Note: the PDK is modified. The flow below ran on ASAP7 with modified .lib files, in which the cells' delays, pin capacitances and power were randomly rescaled. The results are therefore not those of the original ASAP7. The other PDK files (.lef, .gds, wire RC) are unchanged.

==> src/rtl/deser_sync_ctrl.sv <==
// Link-sync controller behind the 8-bit deserializer: acquires word lock on
// consecutive COM symbols, strips K symbols, and forwards data bytes while locked.
module deser_sync_ctrl #(
  parameter int unsigned BITS       = 8,
  parameter logic [BITS-1:0] COM_VAL = BITS'(8'hBC),
  parameter logic [BITS-1:0] IDL_VAL = BITS'(8'h7C),
  parameter int unsigned LOCK_COUNT = 4,
  parameter int unsigned ERR_LIMIT  = 3
) (
  input  logic            clk,
  input  logic            reset_L,
  input  logic            in_valid,
  input  logic [BITS-1:0] in_data,
  input  logic            in_dk,
  output logic            out_valid,
  output logic [BITS-1:0] out_data,
  output logic            active,
  output logic            lock_lost,
  output logic [7:0]      err_total
);

  localparam int unsigned CW = 4;
  localparam logic [CW-1:0] LOCK_CNT_W = CW'(LOCK_COUNT);
  localparam logic [CW-1:0] ERR_LIM_W  = CW'(ERR_LIMIT);

  typedef enum logic [1:0] {
    SEARCH  = 2'd0,
    LOCKING = 2'd1,
    ACTIVE  = 2'd2
  } state_t;

  state_t        state;
  logic [CW-1:0] com_cnt;
  logic [CW-1:0] err_cnt;

  logic          is_com;
  logic          is_idle;
  logic [CW-1:0] com_inc;
  logic [CW-1:0] err_inc;

  // Symbol classification and counter increments for the current input byte.
  always_comb begin
    is_com  = in_dk && (in_data == COM_VAL);
    is_idle = in_dk && (in_data == IDL_VAL);
    com_inc = com_cnt + CW'(1);
    err_inc = err_cnt + CW'(1);
  end

  // Lock FSM with registered outputs; everything advances only on accepted bytes.
  always_ff @(posedge clk or negedge reset_L) begin
    if (!reset_L) begin
      state     <= SEARCH;
      com_cnt   <= '0;
      err_cnt   <= '0;
      out_valid <= 1'b0;
      out_data  <= '0;
      active    <= 1'b0;
      lock_lost <= 1'b0;
      err_total <= 8'd0;
    end else begin
      out_valid <= 1'b0;
      lock_lost <= 1'b0;
      if (in_valid) begin
        case (state)
          SEARCH: begin
            if (is_com) begin
              state   <= LOCKING;
              com_cnt <= CW'(1);
            end
          end
          LOCKING: begin
            if (is_com) begin
              if (com_inc == LOCK_CNT_W) begin
                state   <= ACTIVE;
                active  <= 1'b1;
                com_cnt <= '0;
                err_cnt <= '0;
              end else begin
                com_cnt <= com_inc;
              end
            end else begin
              state   <= SEARCH;
              com_cnt <= '0;
            end
          end
          ACTIVE: begin
            if (!in_dk) begin
              out_valid <= 1'b1;
              out_data  <= in_data;
            end else if (is_com) begin
              err_cnt <= '0;
            end else if (!is_idle) begin
              if (err_total != 8'hFF) begin
                err_total <= err_total + 8'd1;
              end
              if (err_inc == ERR_LIM_W) begin
                state     <= SEARCH;
                active    <= 1'b0;
                lock_lost <= 1'b1;
                err_cnt   <= '0;
              end else begin
                err_cnt <= err_inc;
              end
            end
          end
          default: begin
            state   <= SEARCH;
            com_cnt <= '0;
            err_cnt <= '0;
            active  <= 1'b0;
          end
        endcase
      end
    end
  end

endmodule
==> config.mk <==
export PLATFORM = asap7
export DESIGN_NAME = deser_sync_ctrl
export DESIGN_NICKNAME = d
export VERILOG_FILES = /design/src/rtl/deser_sync_ctrl.sv
export SDC_FILE = /design/constraint.sdc
export NUM_CORES = 1
export LEC_CHECK = 0
export BC_NLDM_LIB_FILES = /design/modified/asap7sc7p5t_AO_RVT_FF_nldm_211120.lib /design/modified/asap7sc7p5t_INVBUF_RVT_FF_nldm_220122.lib /design/modified/asap7sc7p5t_OA_RVT_FF_nldm_211120.lib /design/modified/asap7sc7p5t_SIMPLE_RVT_FF_nldm_211120.lib /design/modified/asap7sc7p5t_SEQ_RVT_FF_nldm_220123.lib
export BUFFER_PORTS_ARGS = -buffer_cell BUFx2_ASAP7_75t_R
export CORE_ASPECT_RATIO = 0.5
export CORE_MARGIN = 1
export CORE_UTILIZATION = 51
export CORNER = BC
export DETAILED_ROUTE_END_ITERATION = 8
export PLACE_DENSITY = 0.76
export SLEW_MARGIN = 20
export SYNTH_ARGS = -nofsm -noshare
export SYNTH_HDL_FRONTEND = slang
export SYNTH_SLANG_ARGS = --single-unit
==> constraint.sdc <==
# times in ps, capacitances in fF
create_clock -name clk -period 153 [get_ports clk]
set_input_delay 15.3 -clock clk [delete_from_list [all_inputs] [get_ports clk]]
set_output_delay 15.3 -clock clk [all_outputs]
set_load 5 [all_outputs]
==> asap7_excerpts/config.mk <==
# Excerpt of asap7/config.mk
# A value set with ?= is a default, which the design's own settings replace.
export DONT_USE_CELLS          = *x1p*_ASAP7* *xp*_ASAP7*
export DONT_USE_CELLS          += SDF* ICG*
export PLACE_DENSITY ?= 0.60
export MIN_ROUTING_LAYER       ?= M2
export MIN_CLK_ROUTING_LAYER   ?= M4
export MAX_ROUTING_LAYER       ?= M7
==> asap7_excerpts/tech.lef <==
# Excerpt of asap7/lef/asap7_tech_1x_201209.lef
LAYER M2
  TYPE ROUTING ;
  DIRECTION HORIZONTAL ;
  WIDTH 0.018 ;
  PITCH 0.045 0.036 ;
END M2
LAYER M3
  TYPE ROUTING ;
  DIRECTION VERTICAL ;
  PITCH 0.036 ;
  WIDTH 0.018 ;
END M3
LAYER M4
  TYPE ROUTING ;
  DIRECTION HORIZONTAL ;
  PITCH 0.048 ;
  WIDTH 0.024 ;
END M4
LAYER M5
  TYPE ROUTING ;
  DIRECTION VERTICAL ;
  PITCH 0.048 ;
  WIDTH 0.024 ;
END M5
LAYER M6
  TYPE ROUTING ;
  DIRECTION HORIZONTAL ;
  PITCH 0.064 ;
  WIDTH 0.032 ;
END M6
LAYER M7
  TYPE ROUTING ;
  DIRECTION VERTICAL ;
  PITCH 0.064 ;
  WIDTH 0.032 ;
  TYPE ROUTING ;
  DIRECTION VERTICAL ;
END M7
# Excerpt of asap7/lef/asap7sc7p5t_28_R_1x_220121a.lef
SITE asap7sc7p5t
  CLASS CORE ;
  SIZE 0.054 BY 0.270 ;
END asap7sc7p5t
==> asap7_excerpts/setRC.tcl <==
# Excerpt of asap7/setRC.tcl
# kohm/um and fF/um, for estimates until the routed wires are extracted.
set_layer_rc -layer M2 -resistance 4.62311E-02 -capacitance 1.84542E-01
set_layer_rc -layer M3 -resistance 3.63251E-02 -capacitance 1.53955E-01
set_layer_rc -layer M4 -resistance 2.03083E-02 -capacitance 1.89434E-01
set_layer_rc -layer M5 -resistance 1.93005E-02 -capacitance 1.71593E-01
set_layer_rc -layer M6 -resistance 1.18619E-02 -capacitance 1.76146E-01
set_layer_rc -layer M7 -resistance 1.25311E-02 -capacitance 1.47030E-01
set_wire_rc -signal -resistance 3.23151E-02 -capacitance 1.73323E-01
set_wire_rc -clock -resistance 5.13971E-02 -capacitance 1.44549E-01
==> asap7_excerpts/modified/cells.lib <==
/* Modified .lib (not the original ASAP7 values) */
/* An excerpt, not the whole library; the values are the modified ones that the flow read. Cells:
   for some kinds of gate, the type with the most instances after synthesis of run 1. Some cells of
   the worst setup path after layout of run 1 are included. Delay tables are given for some arcs of
   that path, cut to the rows and columns near its slews and loads. Of an arc's conditions, only
   those that set its delay on the path are kept. Further tables are examples, with their first few
   index points only. Units and nominal conditions, the same in each file, are given once.
   Everything else is left out. */
/* /design/modified/asap7sc7p5t_AO_RVT_FF_nldm_211120.lib (modified) */
library (asap7sc7p5t_AO_RVT_FF_nldm_211120) {
  delay_model : table_lookup;
  capacitive_load_unit (1,ff);
  leakage_power_unit : "1pW";
  time_unit : "1ps";
  voltage_unit : "1V";
  input_threshold_pct_fall : 50;
  input_threshold_pct_rise : 50;
  nom_voltage : 0.77;
  output_threshold_pct_fall : 50;
  output_threshold_pct_rise : 50;
  slew_lower_threshold_pct_fall : 10;
  slew_lower_threshold_pct_rise : 10;
  slew_upper_threshold_pct_fall : 90;
  slew_upper_threshold_pct_rise : 90;
  lu_table_template (delay_template_7x7_x1) {
    variable_1 : input_net_transition;
    variable_2 : total_output_net_capacitance;
  }
  cell (AO21x1_ASAP7_75t_R) {
    area : 0.08748;
    leakage_power () {
      value : 84.4756;
    }
    pin (Y) {
      direction : output;
      function : "(A1 * A2) + (B)";
      max_capacitance : 46.08;
      timing () {
        related_pin : "A1";
        timing_sense : positive_unate;
        timing_type : combinational;
        cell_rise (delay_template_7x7_x1) {
          index_1 ("5, 10");
          index_2 ("0.72, 1.44, 2.88");
          values ( \
            "13.9052, 16.4704, 21.0651", \
            "14.8953, 17.4647, 22.0533" \
          );
        }
      }
    }
    pin (A1) {
      direction : input;
      capacitance : 0.613808;
    }
    pin (A2) {
      direction : input;
      capacitance : 0.627831;
    }
    pin (B) {
      direction : input;
      capacitance : 0.628118;
    }
  }
}
/* /design/modified/asap7sc7p5t_INVBUF_RVT_FF_nldm_220122.lib (modified) */
library (asap7sc7p5t_INVBUF_RVT_FF_nldm_211120) {
  lu_table_template (delay_template_7x7_x1) {
    variable_1 : input_net_transition;
    variable_2 : total_output_net_capacitance;
  }
  power_lut_template (power_template_7x7_x1) {
    variable_1 : input_transition_time;
    variable_2 : total_output_net_capacitance;
  }
  cell (BUFx2_ASAP7_75t_R) {
    area : 0.0729;
    leakage_power () {
      value : 49.5778;
    }
    pin (Y) {
      direction : output;
      function : "A";
      max_capacitance : 92.16;
      timing () {
        related_pin : "A";
        timing_sense : positive_unate;
        timing_type : combinational;
        cell_rise (delay_template_7x7_x1) {
          index_1 ("5, 10, 20");
          index_2 ("1.44, 2.88, 5.76");
          values ( \
            "8.9831, 10.6021, 13.4728", \
            "10.0625, 11.6773, 14.5498", \
            "11.9754, 13.5801, 16.4454" \
          );
        }
      }
    }
    pin (A) {
      direction : input;
      capacitance : 0.461634;
    }
  }
  cell (INVx1_ASAP7_75t_R) {
    area : 0.04374;
    leakage_power () {
      value : 24.7883;
    }
    pin (Y) {
      direction : output;
      function : "!A";
      max_capacitance : 46.08;
      internal_power () {
        related_pin : "A";
        rise_power (power_template_7x7_x1) {
          index_1 ("5, 10");
          index_2 ("0.72, 1.44");
          values ( \
            "0.117086, 0.120587", \
            "0.112733, 0.114841" \
          );
        }
      }
    }
    pin (A) {
      direction : input;
      capacitance : 0.574321;
    }
  }
  cell (INVx5_ASAP7_75t_R) {
    area : 0.10206;
    pin (Y) {
      direction : output;
      function : "!A";
      max_capacitance : 184.32;
      timing () {
        related_pin : "A";
        timing_sense : negative_unate;
        timing_type : combinational;
        cell_rise (delay_template_7x7_x1) {
          index_1 ("10, 20, 40, 80");
          index_2 ("2.88, 5.76");
          values ( \
            "6.96169, 9.2584", \
            "9.08324, 12.1393", \
            "12.0219, 16.0505", \
            "16.1809, 21.4966" \
          );
        }
      }
    }
    pin (A) {
      direction : input;
      capacitance : 2.71187;
    }
  }
}
/* /design/modified/asap7sc7p5t_OA_RVT_FF_nldm_211120.lib (modified) */
library (asap7sc7p5t_OA_RVT_FF_nldm_211120) {
  lu_table_template (delay_template_7x7_x1) {
    variable_1 : input_net_transition;
    variable_2 : total_output_net_capacitance;
  }
  cell (OA21x2_ASAP7_75t_R) {
    area : 0.10206;
    leakage_power () {
      value : 75.7715;
    }
    pin (Y) {
      direction : output;
      function : "(A1 * B) + (A2 * B)";
      max_capacitance : 92.16;
      timing () {
        related_pin : "A1";
        timing_sense : positive_unate;
        timing_type : combinational;
        cell_rise (delay_template_7x7_x1) {
          index_1 ("5, 10, 20");
          index_2 ("1.44, 2.88");
          values ( \
            "15.7801, 18.3333", \
            "17.2546, 19.8084", \
            "20.0816, 22.6091" \
          );
        }
      }
    }
    pin (A1) {
      direction : input;
      capacitance : 0.476135;
    }
    pin (A2) {
      direction : input;
      capacitance : 0.499337;
    }
    pin (B) {
      direction : input;
      capacitance : 0.489967;
    }
  }
}
/* /design/modified/asap7sc7p5t_SIMPLE_RVT_FF_nldm_211120.lib (modified) */
library (asap7sc7p5t_SIMPLE_RVT_FF_nldm_250407) {
  lu_table_template (delay_template_7x7) {
    variable_1 : input_net_transition;
    variable_2 : total_output_net_capacitance;
  }
  power_lut_template (power_template_7x7) {
    variable_1 : input_transition_time;
    variable_2 : total_output_net_capacitance;
  }
  cell (AND2x2_ASAP7_75t_R) {
    area : 0.08748;
    cell_leakage_power : 68.5421;
    leakage_power () {
      value : 68.5421;
    }
    pin (Y) {
      direction : output;
      function : "(A * B)";
      max_capacitance : 92.16;
      internal_power () {
        related_pin : "B";
        rise_power (power_template_7x7) {
          index_1 ("5, 10, 20");
          index_2 ("1.44, 2.88, 5.76");
          values ( \
            "0.473529, 0.489342, 0.504562", \
            "0.466368, 0.48019, 0.49695", \
            "0.457357, 0.465907, 0.483859" \
          );
        }
      }
    }
    pin (A) {
      direction : input;
      capacitance : 0.650356;
    }
    pin (B) {
      direction : input;
      capacitance : 0.663563;
    }
  }
  cell (AND3x4_ASAP7_75t_R) {
    area : 0.20412;
    pin (Y) {
      direction : output;
      function : "(A * B * C)";
      max_capacitance : 184.32;
      timing () {
        related_pin : "C";
        timing_sense : positive_unate;
        timing_type : combinational;
        cell_rise (delay_template_7x7) {
          index_1 ("10, 20, 40");
          index_2 ("2.88, 5.76");
          values ( \
            "18.6258, 21.1661", \
            "19.8447, 22.3822", \
            "21.5806, 24.1694" \
          );
        }
      }
    }
    pin (A) {
      direction : input;
      capacitance : 1.24805;
    }
    pin (B) {
      direction : input;
      capacitance : 1.19682;
    }
    pin (C) {
      direction : input;
      capacitance : 1.23762;
    }
  }
  cell (AND4x1_ASAP7_75t_R) {
    area : 0.10206;
    pin (Y) {
      direction : output;
      function : "(A * B * C * D)";
      max_capacitance : 46.08;
      timing () {
        related_pin : "B";
        timing_sense : positive_unate;
        timing_type : combinational;
        cell_rise (delay_template_7x7) {
          index_1 ("5, 10");
          index_2 ("1.44, 2.88");
          values ( \
            "19.9763, 24.1343", \
            "20.7552, 24.9107" \
          );
        }
      }
    }
    pin (A) {
      direction : input;
      capacitance : 0.756228;
    }
    pin (B) {
      direction : input;
      capacitance : 0.705938;
    }
    pin (C) {
      direction : input;
      capacitance : 0.703928;
    }
    pin (D) {
      direction : input;
      capacitance : 0.724564;
    }
  }
  cell (NAND2x1_ASAP7_75t_R) {
    area : 0.08748;
    cell_leakage_power : 57.688;
    leakage_power () {
      value : 57.688;
    }
    pin (Y) {
      direction : output;
      function : "(!A) + (!B)";
      max_capacitance : 46.08;
      timing () {
        related_pin : "A";
        timing_sense : negative_unate;
        timing_type : combinational;
        cell_rise (delay_template_7x7) {
          index_1 ("5, 10, 20");
          index_2 ("0.72, 1.44");
          values ( \
            "5.89375, 7.41547", \
            "7.13942, 8.67023", \
            "9.34367, 11.1651" \
          );
        }
      }
    }
    pin (A) {
      direction : input;
      capacitance : 0.971082;
    }
    pin (B) {
      direction : input;
      capacitance : 0.972495;
    }
  }
  cell (NOR2x1_ASAP7_75t_R) {
    area : 0.08748;
    cell_leakage_power : 37.6158;
    leakage_power () {
      value : 37.6158;
    }
    pin (Y) {
      direction : output;
      function : "(!A * !B)";
      max_capacitance : 46.08;
      timing () {
        related_pin : "A";
        timing_sense : negative_unate;
        timing_type : combinational;
        cell_rise (delay_template_7x7) {
          index_1 ("5, 10");
          index_2 ("0.72, 1.44, 2.88");
          values ( \
            "8.44325, 10.794, 15.3917", \
            "9.95984, 12.3856, 17.0063" \
          );
        }
      }
    }
    pin (A) {
      direction : input;
      capacitance : 0.958707;
    }
    pin (B) {
      direction : input;
      capacitance : 0.971687;
    }
  }
  cell (OR4x1_ASAP7_75t_R) {
    area : 0.10206;
    cell_leakage_power : 59.4124;
    leakage_power () {
      value : 59.4124;
    }
    pin (Y) {
      direction : output;
      function : "(A) + (B) + (C) + (D)";
      max_capacitance : 46.08;
      timing () {
        related_pin : "A";
        timing_sense : positive_unate;
        timing_type : combinational;
        cell_rise (delay_template_7x7) {
          index_1 ("5, 10");
          index_2 ("0.72, 1.44");
          values ( \
            "6.94768, 8.38219", \
            "7.94038, 9.37662" \
          );
        }
      }
    }
    pin (A) {
      direction : input;
      capacitance : 0.617514;
    }
    pin (B) {
      direction : input;
      capacitance : 0.576826;
    }
    pin (C) {
      direction : input;
      capacitance : 0.575594;
    }
    pin (D) {
      direction : input;
      capacitance : 0.592616;
    }
  }
  cell (TIEHIx1_ASAP7_75t_R) {
    area : 0.04374;
    cell_leakage_power : 0.916737;
    leakage_power () {
      value : 0.916737;
    }
    pin (H) {
      direction : output;
      function : "1";
    }
  }
  cell (XNOR2x1_ASAP7_75t_R) {
    area : 0.17496;
    cell_leakage_power : 87.0049;
    leakage_power () {
      value : 87.0049;
    }
    pin (Y) {
      direction : output;
      function : "(A * B) + (!A * !B)";
      max_capacitance : 46.08;
      timing () {
        related_pin : "B";
        timing_sense : positive_unate;
        timing_type : combinational;
        when : "A";
        cell_rise (delay_template_7x7) {
          index_1 ("5, 10, 20, 40");
          index_2 ("0.72, 1.44");
          values ( \
            "18.046, 19.8679", \
            "19.2119, 21.0283", \
            "21.3816, 23.2173", \
            "24.5948, 26.4655" \
          );
        }
      }
    }
    pin (A) {
      direction : input;
      capacitance : 1.81572;
    }
    pin (B) {
      direction : input;
      capacitance : 1.83518;
    }
  }
}
/* /design/modified/asap7sc7p5t_SEQ_RVT_FF_nldm_220123.lib (modified) */
library (asap7sc7p5t_SEQ_RVT_FF_nldm_220123) {
  lu_table_template (delay_template_7x7) {
    variable_1 : input_net_transition;
    variable_2 : total_output_net_capacitance;
  }
  power_lut_template (passive_power_template_7x1) {
    variable_1 : input_transition_time;
  }
  cell (DFFASRHQNx1_ASAP7_75t_R) {
    area : 0.37908;
    leakage_power () {
      value : 205.925;
    }
    pin (QN) {
      direction : output;
      function : "IQN";
      max_capacitance : 46.08;
      timing () {
        related_pin : "CLK";
        timing_sense : non_unate;
        timing_type : rising_edge;
        cell_fall (delay_template_7x7) {
          index_1 ("10, 20");
          index_2 ("2.88, 5.76");
          values ( \
            "41.0503, 49.2362", \
            "43.4342, 51.6205" \
          );
        }
      }
    }
    pin (CLK) {
      direction : input;
      capacitance : 0.432711;
      internal_power () {
        when : "(!D * !RESETN * !SETN * !QN)";
        rise_power (passive_power_template_7x1) {
          index_1 ("5, 10");
          values ( \
            "0.224115, 0.220872" \
          );
        }
      }
    }
    pin (D) {
      direction : input;
      capacitance : 0.536149;
    }
    pin (RESETN) {
      direction : input;
      capacitance : 0.690502;
    }
    pin (SETN) {
      direction : input;
      capacitance : 1.00144;
    }
    ff (IQN,IQNN) {
      clear : "!SETN";
      clocked_on : "CLK";
      next_state : "!D";
      preset : "!RESETN";
    }
  }
}
The following results are with the modified .lib, not the original.
### Word level (Yosys, flattened, before mapping)

Index checks and enable logic that the tools add are counted.

| operators by class | value |
|---|---|
| add/subtract/negate cells | 3 |
| equality and inequality tests | 16 |
| multiplexer cells | 35 |
| bitwise gates (word level) | 5 |
| reductions and logical operators | 9 |

Operator list:

| cell | count |
|---|---|
| 4-bit two-way mux | 9 |
| 4-bit case mux with 3 select lines | 2 |
| 1-bit two-way mux | 15 |
| 2-bit two-way mux | 7 |
| 2-bit != test, second input constant | 7 |
| 6-bit AND reduction | 2 |
| 4-bit by 1-bit adder with 4-bit output, second input constant | 2 |
| 8-bit by 1-bit adder with 8-bit output, second input constant | 1 |
| 8-bit by 7-bit == test with 1-bit output, second input constant | 1 |
| 8-bit == test, second input constant | 1 |
| 8-bit != test, second input constant | 1 |
| 8-bit AND reduction | 1 |
| 7-bit AND reduction | 1 |
| 3-bit != test, second input constant | 2 |
| 2-bit case mux with 3 select lines | 1 |
| 3-bit AND reduction | 2 |
| 1-bit NOT | 5 |
| 4-bit by 2-bit == test with 1-bit output, second input constant | 1 |
| 4-bit by 3-bit == test with 1-bit output, second input constant | 1 |
| 1-bit case mux with 3 select lines | 1 |
| 2-bit by 1-bit == test with 1-bit output, second input constant | 1 |
| 2-bit == test, second input constant | 1 |
| 1-bit logical AND | 2 |
| 2-bit logical NOT | 1 |

| storage, ports and cells | value |
|---|---|
| register bits | 29 |
| input port bits | 12 |
| output and inout port bits | 19 |
| logic and storage cells | 76 |

### Logic depth before layout (Yosys ltp)

Gate-level depths: netlist of run 1.

| logic depth | value |
|---|---|
| depth in word-level cells | 8 |
| depth in mapped cells | 6 |
| depth with buffers taken out | 5 |

### Worst setup path after synthesis of run 1

No wires, ideal clock.

| path | value |
|---|---|
| kind | register to register |
| start point | register state[1] |
| end point | register err_total[3] |
| library setup time | 13.3 ps |
| arrival time | 137.2 ps |
| required time | 139.7 ps |
| path slack | 2.6 ps |
| stages on the path, launching flop included | 7 |
| buffers on the path | 1 |
| clock period less this slack | 150.4 ps |
| cell sequence | DFFASRHQNx1 BUFx6f INVx5 AND4x1 AND3x4 AND4x1 XNOR2x1 |

| between the ends | value |
|---|---|
| longest elaborated chain between the ends | 2 |

Ends and longest elaborated chain:

| what | RTL line | text |
|---|---|---|
| start, declared | 32 | `state_t state;` |
| start signal, assigned | 52 | `state <= SEARCH;` |
| start signal, assigned | 67 | `state <= LOCKING;` |
| start signal, assigned | 74 | `state <= ACTIVE;` |
| 2-bit == test | 64 | `case (state)` |
| 6-bit AND reduction (no source line) | n/a |  |
| end signal, assigned | 94 | `err_total <= err_total + 8'd1;` |
| end, declared | 19 | `output logic [7:0] err_total` |

No other way between the ends.
A chain may end at the register's enable or synchronous reset.

### Final worst setup path of run 1

Ends and elaborated chain as after synthesis.

### Cells and area after synthesis of run 1, for the excerpt's cell types

Cells by type:

| cell | count | area (sq um) |
|---|---|---|
| INVx1 | 31 | 1.356 |
| DFFASRHQNx1 | 29 | 10.993 |
| AND2x2 | 14 | 1.225 |
| AO21x1 | 12 | 1.050 |
| NAND2x1 | 9 | 0.787 |
| OR4x1 | 8 | 0.816 |
| NOR2x1 | 8 | 0.700 |
| AND4x1 | 6 | 0.612 |
| OA21x2 | 6 | 0.612 |
| BUFx2 | 5 | 0.364 |
| XNOR2x1 | 4 | 0.700 |
| AND3x4 | 1 | 0.204 |
| INVx5 | 1 | 0.102 |
| TIEHIx1 | 1 | 0.044 |
| other types (21) | 42 | 5.249 |
| all cells | 177 | 24.815 |

### Cell delays on the worst setup path of the routed design of run 1

Loads are pin plus wire capacitance. Wire resistance can move a delay away from a plain table lookup.

| start of the path | value |
|---|---|
| kind | register to register |
| clock arrival at the launching flip-flop | 23.2 ps |

Arc by arc:

| cell | pins | edges | wire delay to the input (ps) | input slew (ps) | load capacitance (fF) | cell delay (ps) |
|---|---|---|---|---|---|---|
| DFFASRHQNx1 | CLK->QN | rise->fall | 0.0 | 12.9 | 3.35 | 43.0 |
| INVx5 | A->Y | fall->rise | 0.2 | 25.4 | 1.69 | 8.5 |
| AND4x1 | B->Y | rise->rise | 0.1 | 9.5 | 2.28 | 22.9 |
| AND3x4 | C->Y | rise->rise | 0.4 | 17.2 | 3.98 | 20.3 |
| AND4x1 | C->Y | rise->rise | 0.4 | 10.8 | 1.87 | 22.7 |
| XNOR2x1 | B->Y | rise->rise | 0.1 | 15.3 | 0.60 | 20.0 |

| end of the path | value |
|---|---|
| arrival time | 161.8 ps |
| required time | 164.7 ps |
| path slack | 2.8 ps |

The following results are with the modified .lib, not the original.
==> impl_results.md, run 1 <==
* LEAKAGE at 13.4 nW
* Vias per inst at 6.15
* Synth top area share at 44.3%
* Post-synth top area cell: DFFASRHQNx1
* Placement Setup Slack at 4.53 ps
* Die W at 11.9 um
* Clk sinks at 29
* RR Startpoint: state[1]$_DFFE_PN0P_
* Compound-Gate Fraction of Synth Area at 16.5%
* Worst setup path class: flop to flop
* Initial Utilization at 55.0%
* Worst Setup Slack, final at 2.83 ps
* Mapped Cells at 177
* Slew @ Worst Pin at 63.2 ps
* Wire length on M4 at 40 um
* Final Hold Vio Count at 0
* Adder-Cell Fraction of Synth Area at 0%
* Fmax at 6660 MHz
* Most common cell after layout, fill and taps aside: BUFx2
* Final GP Congestion at 0.520
* Placed insts at 282
* Clk Latency, worst-skew pair at 24 ps
* Cell family with most CP delay: simple AND/OR/NAND/NOR gates
* M3 Routed Length at 199 um
* CP max stage delay at 43 ps
* Worst Skew at 1.58 ps
* Status: finished clean
* Max-slew violations at 0
* Cts bufs inserted at 5
* Total track usage at 7.20%
* NetSw at 0.000138 W
* Total gr overflow at 0
* Pwr/cell area at 12900 mW/mm^2
* Combinational power share at 20.6%
* Area grow syn2layout at 26.1%
* Mean Syn Cell Area at 0.140 um^2
* Xor/xnor share of the synthesized area at 4.11%
* Hold Path Class: input port to async pin
* Relative slew margins at 80.3%
* H-tree levels at 2
* Flop pwr share at 34.7%
* Wl on M2 at 178 um
* Core ar. at 45.1 um^2
* Crit path max fanout at 5
* Fraction of layout cells with a size suffix above 1 at 37.8%
* Diode count at 0
* Worst-path cell chain: INVx5 > AND4x1 > AND3x4 > AND4x1 > XNOR2x1
* WP data required at 165 ps
* CP max-delay cell: DFFASRHQNx1
* CP Capture Type: flop
* RSZ-0062 raised after global routing: true
* Finished Layout Cells at 293
* R2r setup slk at 3 ps
* Minimum clock period at 150 ps
* Main combinational cell family by area after synthesis: simple AND/OR/NAND/NOR gates
* Sequential share of the synthesized area at 44.3%
* WL final at 440 um
* R2r worst-path depth at 5
* Dpl hpwl at 355 um
* Mapped Area at 24.8 um^2
* Num ports at 31
* Switch share at 34.3%
* Routed len/inst at 1.50 um
* Vias in the first global route at 1758
* First-pass GRT wire length at 763 um
* CTS tree: done
* Nets at 270
* Simple-gate share of the synthesized area at 26.1%
* DR iter-0 viols at 34
* I/O Buffers at 30
* Fill cells at 247
* Critical path startpoint category: flop
* Synth top area cells: DFFASRHQNx1 (44%), INVx1 (5.5%), AND2x2 (4.9%), AO21x1 (4.2%), OR4x1 (3.3%)
* #FFs+latches synth at 29
* Period utilization at 98.1%
* Distinct cell type count after synthesis at 35
* Via count at 1801
* Row count at 17
* Most frequent CP cell: AND4x1
* Crit path DAT at 162 ps
* Pint at 0.000264 W
* Most frequent cells in the layout: BUFx2 (36), INVx1 (31), DFFASRHQNx1 (29), TIEHIx1 (29), BUFx3 (21)
* Clock Path Buffers at 2
* CTS root buf: BUFx2
* Max Cap Violations at 0
* Pre-Repair DR Iteration Count at 3
* Maximum vdd drop at 4.24 mV
* Final setup fails at 0
* Antenna-violating nets left at 0
* Clock power share at 44.6%
* Worst path buffer plus inverter count at 1
* Die Ht at 6.93 um
* Die Area at 82.2 um^2
* YS warnings at 1
* Remaining routing DRC violations at 0
* Setup TNS Final at 0 ps
* CP startpoint: state[1]$_DFFE_PN0P_
* Worst-path clk slew at 13 ps
* Worst r2r dst: err_total[3]$_DFFE_PN0P_
* Largest net degree at the start of global routing at 30
cells in the mapped netlist:
cell	number
XNOR2x2	2
AND4x1	6
OR5x1	3
BUFx3	1
AND2x2	14
DFFASRHQNx1	29
OR2x2	3
NOR3x2	1
AO221x1	1
AND3x4	1
OA211x2	2
OAI21x1	3
TIEHIx1	1
NOR2x1	8
AO21x1	12
OR4x1	8
OAI22x1	1
NAND3x1	1
AOI211x1	1
NAND2x1	9
AOI21x1	2
OA21x2	6
AO22x1	2
INVx3	1
AND3x2	1
INVx1	31
XNOR2x1	4
BUFx6f	1
OR3x1	5
BUFx2	5
AND3x1	6
INVx2	1
AO31x2	1
INVx5	1
OA31x2	3
stage by stage:
step / hold slack, ps / utilization [%] / area, um^2 / power (W)
finish: 3.32 / 69.4 / 31.3 / 0.000403
global route: 2.91 / 69.4 / 31.3 / 0.000421
CTS: 3.97 / 68.9 / 31.1 / 0.000403
detailed placement: 22.9 / 67.3 / 30.4 / 0.000224
global placement: 23.1 / 67.3 / 30.4 / 0.000223
floorplan: 0.932 / - / 26.0 / 0.000197
kinds of logic after synthesis:
kind of cell / count (synthesis)
compound gates: 34
other cells: 1
simple gates: 66
flops: 29
buf+inv: 41
xor+xnor: 6
flip-flops by register name (all words and copies together), names as in the netlist:
signal,flops
err_total,8
out_data,8
com_cnt,4
err_cnt,4
state,2
active,1
lock_lost,1
out_valid,1
power groups by stage:
stage | logic (W) | clock network [W] | registers (W)
finish | 0.0000831 | 0.000180 | 0.000140
global route | 0.0000873 | 0.000194 | 0.000140
CTS | 0.0000821 | 0.000182 | 0.000140
detailed placement | 0.0000812 | 0 | 0.000143
global placement | 0.0000803 | 0 | 0.000143
floorplan | 0.0000562 | 0 | 0.000141
layer usage:
| metal | global-route usage (%) | vias to the layer above | part of all wire, % |
|---|---|---|---|
| M5 | 3.25 | 0 | 5.0 |
| M6 | 0 | 0 | 0 |
| M1 | - | 712 | - |
| M3 | 12.7 | 102 | 45 |
| M7 | 0 | - | 0 |
| M2 | 16.9 | 962 | 40 |
| M4 | 2.94 | 25 | 9.1 |
what timing repair did:
action | 4_1_cts | 5_1_grt
setup buffers | 0 | 2
hold buffers | 1 | 0
resized for setup | 0 | 1
endpoints found under the setup margin | 0 | 2
endpoints found under the hold margin | 17 | 0
area by class of cell:
type,instances,area [um^2],area share (%)
tap,34,0.991,3.17
clock inverter,1,0.0583,0.186
clock buffer,7,0.598,1.91
sequential,29,11.0,35.1
inverter,34,1.59,5.08
multi-input combinational,106,11.6,37.0
tie,29,1.27,4.05
timing repair buffer,53,4.21,13.5
how the worst max path moves through the flow:
stage                                          end  slack, ps  depth (start not counted)
after floorplan           err_total[3]$_DFFE_PN0P_          3                          6
after global placement    err_total[3]$_DFFE_PN0P_          7                          5
after detailed placement    err_cnt[3]$_DFFE_PN0P_          5                          7
after CTS                 err_total[3]$_DFFE_PN0P_          3                          5
after global routing          state[0]$_DFFE_PN0P_       -0.4                          8
final                     err_total[3]$_DFFE_PN0P_          3                          5
Note: power is estimated with default switching activity, not from simulation.
==> run 2: changes to the inputs <==
--- a/config.mk
+++ b/config.mk
@@ -13,6 +13,7 @@
 export CORNER = BC
 export DETAILED_ROUTE_END_ITERATION = 8
 export PLACE_DENSITY = 0.76
+export REMOVE_ABC_BUFFERS = 1
 export SLEW_MARGIN = 20
 export SYNTH_ARGS = -nofsm -noshare
 export SYNTH_HDL_FRONTEND = slang
==> constraint.sdc (replaced) <==
# times in ps, capacitances in fF
create_clock -name clk -period 153 [get_ports clk]
set_input_delay 15.3 -clock clk [delete_from_list [all_inputs] [get_ports clk]]
set_output_delay 15.3 -clock clk [all_outputs]
set_load 10 [all_outputs]
The following results are with the modified .lib, not the original.
==> impl_results.md, run 2 (synthesis gave the netlist of run 1 again) <==
* Status: finished clean
* RR Startpoint: state[1]$_DFFE_PN0P_
* Final setup fails at 0
* Most frequent cells in the layout: BUFx2 (36), INVx1 (31), DFFASRHQNx1 (29), TIEHIx1 (29), BUFx3 (21)
* Pre-Repair DR Iteration Count at 3
* Maximum vdd drop at 4.08 mV
* Worst Hold Depth at 2
* Clk Latency, worst-skew pair at 24 ps
* WHS at 3.96 ps
* WL final at 455 um
* First-pass GRT wire length at 751 um
* Worst setup path class: flop to flop
* CTS tree: done
* Die W at 11.9 um
* Row count at 17
* R2r setup slk at 2 ps
* WP data required at 165 ps
* Clock Path Buffers at 2
* Max Cap Violations at 0
* Area grow syn2layout at 25.3%
* Hold Path Class: input port to flop
* RSZ-0062 raised after global routing: true
* Crit path DAT at 164 ps
* Regs by FF count: err_total: 8 flops, out_data: 8 flops
* Die Area at 82.2 um^2
* Total power at 0.000385 W
* CTS root buf: BUFx2
* Diode count at 0
* I/O Buffers at 30
* Final Hold Vio Count at 0
* Worst-path clk slew at 14 ps
* Max-slew violations at 0
* Pwr/cell area at 12400 mW/mm^2
* CP max stage delay at 43 ps
* Total gr overflow at 0
* Final GP Congestion at 0.540
* H-tree levels at 2
* Via count at 1821
* LEAKAGE at 13.4 nW
* CP max-delay cell: DFFASRHQNx1
* Die Ht at 6.93 um
* Num ports at 31
* CP startpoint: state[1]$_DFFE_PN0P_
* Critical path startpoint category: flop
* DR iter-0 viols at 39
* Fmax at 6600 MHz
* Routed len/inst at 1.56 um
* Worst-case hold path end point: out_data[3]$_DFFE_PN0P_
* Crit path max fanout at 5
* Dpl hpwl at 356 um
* Relative slew margins at 81.7%
* Antenna-violating nets left at 0
* Vias per inst at 6.24
* Nets at 269
* Slew @ Worst Pin at 58.6 ps
* CP Capture Type: flop
* Vias in the first global route at 1762
* Fill cells at 249
* Minimum clock period at 151 ps
* Worst hold start: in_data[3]
* Clk sinks at 29
* Worst Skew at 1.88 ps
* Remaining routing DRC violations at 0
* Core ar. at 45.1 um^2
* Worst r2r dst: err_total[2]$_DFFE_PN0P_
* Total track usage at 7.17%
* R2r worst-path depth at 5
* Most common cell after layout, fill and taps aside: BUFx2
* Period utilization at 99.0%
* Setup TNS Final at 0 ps
* Reg area at 11.0 um^2
* Worst-path cell chain: INVx5 > AND4x1 > AND3x4 > AND3x1 > XNOR2x1
* Cts bufs inserted at 5
* Initial Utilization at 55.0%
* Multi-input logic area at 11.6 um^2
* Fraction of layout cells with a size suffix above 1 at 37.6%
* Largest net degree at the start of global routing at 30
==> run 2: layer usage <==
metal | wire [um] | vias up | track usage [%]
M7 | 0 | - | 0
M3 | 210 | 95 | 12.6
M2 | 174 | 982 | 16.5
M5 | 26 | 0 | 3.72
M1 | - | 713 | -
M4 | 43 | 31 | 2.84
M6 | 0 | 0 | 0
==> run 2: worst max-delay path, delay by kind of cell, from the launching register on <==
kind          cells  cell delay (ps)
simple gates      3               66
flops             1               43
xor+xnor          1               22
buf+inv           1                8
==> run 2: cell type report <==
class	count	share of cell area, %
Tap cell	34	3.19
Inverter	34	5.11
Clock inverter	3	0.656
Sequential cell	29	35.3
Timing Repair Buffer	52	13.2
Clock buffer	5	1.17
Multi-Input combinational cell	106	37.3
Tie cell	29	4.08
==> run 2: through the flow <==
| stage | setup slack [ps] | area [um^2] | util (%) | std cells |
|---|---|---|---|---|
| final | 1.55 | 31.1 | 68.9 | 292 |
| after CTS | 0.275 | 31.0 | 68.7 | 291 |
| after detailed placement | 2.00 | 30.3 | 67.1 | 281 |
| after floorplan | -13.8 | 25.4 | - | 198 |
| after global placement | 4.89 | 30.3 | 67.1 | 281 |
| after global routing | -2.98 | 31.1 | 68.9 | 292 |
==> run 2: power breakdown <==
part	switching [W]	internal, W
registers	0.00000396	0.000136
clock network	0.0000961	0.0000600
logic	0.0000532	0.0000357
==> run 2: repair_timing <==
item / 4_1_cts / 5_1_grt
hold endpoints to repair: 24 / 0
resized for setup: 0 / 0
endpoints found under the setup margin: 2 / 2
pin swaps: 1 / 1
hold buffers: 1 / 0
setup buffers: 1 / 1
==> run 2: worst max-delay path by stage <==
stage | to | slack, ps | cells past startpoint
after global routing | err_total[3]$_DFFE_PN0P_ | -3 | 5
after global placement | err_total[3]$_DFFE_PN0P_ | 5 | 5
final | err_total[2]$_DFFE_PN0P_ | 2 | 5
after detailed placement | err_total[2]$_DFFE_PN0P_ | 2 | 5
after floorplan | err_total[3]$_DFFE_PN0P_ | -14 | 5
after CTS | err_total[3]$_DFFE_PN0P_ | 0.3 | 5
==> run 3: changes to the inputs <==
--- a/config.mk
+++ b/config.mk
@@ -6,11 +6,12 @@
 export NUM_CORES = 1
 export LEC_CHECK = 0
 export BC_NLDM_LIB_FILES = /design/modified/asap7sc7p5t_AO_RVT_FF_nldm_211120.lib /design/modified/asap7sc7p5t_INVBUF_RVT_FF_nldm_220122.lib /design/modified/asap7sc7p5t_OA_RVT_FF_nldm_211120.lib /design/modified/asap7sc7p5t_SIMPLE_RVT_FF_nldm_211120.lib /design/modified/asap7sc7p5t_SEQ_RVT_FF_nldm_220123.lib
-export BUFFER_PORTS_ARGS = -buffer_cell BUFx2_ASAP7_75t_R
+export BUFFER_PORTS_ARGS = -buffer_cell BUFx3_ASAP7_75t_R
 export CORE_ASPECT_RATIO = 0.5
 export CORE_MARGIN = 1
 export CORE_UTILIZATION = 51
 export CORNER = BC
+export CTS_CLUSTER_DIAMETER = 10
 export DETAILED_ROUTE_END_ITERATION = 8
 export PLACE_DENSITY = 0.76
 export REMOVE_ABC_BUFFERS = 1
The following results are with the modified .lib, not the original.
==> impl_results.md, run 3 (synthesis gave the netlist of run 1 again) <==
* RR Startpoint: state[1]$_DFFE_PN0P_
* R2r setup slk at 2 ps
* Hold Path Class: input port to flop
* Wire length on M4 at 45 um
* Pwr/cell area at 12300 mW/mm^2
* CTS root buf: BUFx2
* Worst-case hold path end point: out_data[2]$_DFFE_PN0P_
* Minimum clock period at 151 ps
* Regs by FF count: err_total: 8 flops, out_data: 8 flops
* CTS tree: done
* Worst hold start: in_data[2]
* Total track usage at 7.28%
* Slew @ Worst Pin at 35.3 ps
* Via count at 1844
* Placement Setup Slack at 3.09 ps
* H-tree levels at 2
* Fill cells at 250
* Final GP Congestion at 0.539
* Fraction of layout cells with a size suffix above 1 at 38.5%
* Area grow syn2layout at 28.0%
* Vias per inst at 6.27
* Die Ht at 6.93 um
* Most common cell after layout, fill and taps aside: BUFx3
* Worst-path clk slew at 14 ps
* Relative slew margins at 89.0%
* Max Cap Violations at 0
* Clk sinks at 29
* Period utilization at 98.9%
* Worst Skew at 1.53 ps
* Total gr overflow at 0
* WL final at 463 um
* Largest net degree at the start of global routing at 24
* Initial Utilization at 55.0%
* Maximum vdd drop at 4.21 mV
* Final Hold Vio Count at 0
* Util after Layout at 70.4%
* Die Area at 82.2 um^2
* Critical path startpoint category: flop
* Dpl hpwl at 359 um
* M3 Routed Length at 211 um
* Worst Setup Slack, final at 1.65 ps
* Nets at 271
* Worst Hold Depth at 2
* Cts bufs inserted at 5
* DP Area at 30.6 um^2
* Wl on M2 at 181 um
* Vias in the first global route at 1778
* Crit path max fanout at 4
* I/O Buffers at 30
* Routed len/inst at 1.57 um
* Worst r2r dst: state[0]$_DFFE_PN0P_
* LEAKAGE at 14.0 nW
* First-pass GRT wire length at 764 um
* Die W at 11.9 um
* CP Capture Type: flop
* Max-slew violations at 0
* Num ports at 31
* Crit path DAT at 165 ps
* Most frequent cells in the layout: BUFx3 (50), INVx1 (31), DFFASRHQNx1 (29), TIEHIx1 (29), AND2x2 (14)
* Antenna-violating nets left at 0
* Fmax at 6610 MHz
* Post-route cell area at 31.8 um^2
* Top layer reached by signal wires: M5
* Status: finished clean
* WHS at 3.26 ps
* Remaining routing DRC violations at 0
* Diode count at 0
* Row count at 17
* R2r worst-path depth at 8
* Final setup fails at 0
* Clock Path Buffers at 2
* Clk Latency, worst-skew pair at 24 ps
* DR iter-0 viols at 54
* Setup TNS Final at 0 ps
* Worst setup path class: flop to flop
* WP data required at 167 ps
* Pre-Repair DR Iteration Count at 3
* Core ar. at 45.1 um^2
==> run 3: final cells by class <==
cell class                      instances  area [um^2]  area share, %
Clock buffer                            5        0.365           1.15
Clock inverter                          3        0.204          0.643
Inverter                               34         1.59           5.00
Multi-Input combinational cell        106         11.6           36.5
Sequential cell                        29         11.0           34.6
Tap cell                               34        0.991           3.12
Tie cell                               29         1.27           3.99
Timing Repair Buffer                   54         4.74           14.9
==> run 3: power breakdown <==
part / total, W / switching (W) / leakage, nW / internal [W]
Combinational: 0.0000976 / 0.0000543 / 10.3 / 0.0000433
Clock: 0.000154 / 0.0000936 / 0.223 / 0.0000600
Sequential: 0.000140 / 0.00000401 / 3.48 / 0.000136
Total: 0.000391 / 0.000152 / 14.0 / 0.000239
==> run 3: worst max path at each step <==
| stage | startpoint | to | slack (ps) | depth (start not counted) |
|---|---|---|---|---|
| detailed placement | state[1]$_DFFE_PN0P_ | err_total[3]$_DFFE_PN0P_ | 3 | 5 |
| finish | state[1]$_DFFE_PN0P_ | state[0]$_DFFE_PN0P_ | 2 | 8 |
| floorplan | state[1]$_DFFE_PN0P_ | err_total[3]$_DFFE_PN0P_ | -14 | 5 |
| CTS | state[1]$_DFFE_PN0P_ | err_total[2]$_DFFE_PN0P_ | 1 | 5 |
| global placement | state[1]$_DFFE_PN0P_ | err_total[3]$_DFFE_PN0P_ | 5 | 5 |
| global route | state[1]$_DFFE_PN0P_ | err_cnt[2]$_DFFE_PN0P_ | -1 | 7 |
==> run 3: per-layer routing <==
layer / GRT usage [%] / up-vias
M1: - / 715
M6: 0 / 0
M2: 16.8 / 985
M5: 3.46 / 0
M3: 13.0 / 111
M4: 2.84 / 33
M7: 0 / -
==> run 3: timing repair <==
action	CTS	global route
resized for setup	0	1
setup buffers	0	3
endpoints found under the hold margin	29	0
setup endpoints to repair	0	3
hold buffers	3	0
==> run 3: critical path: stages, from the launching register on <==
cell,delay [ps]
DFFASRHQNx1,43
INVx5,7
BUFx3,11
AO31x2,16
AO21x1,23
BUFx3,12
BUFx6f,8
NAND2x1,4
OA21x2,16
==> run 3: per-stage QoR <==
step,instances,power (W)
finish,294,0.000391
global route,294,0.000405
CTS,291,0.000390
detailed placement,280,0.000236
global placement,280,0.000234
floorplan,198,0.000198
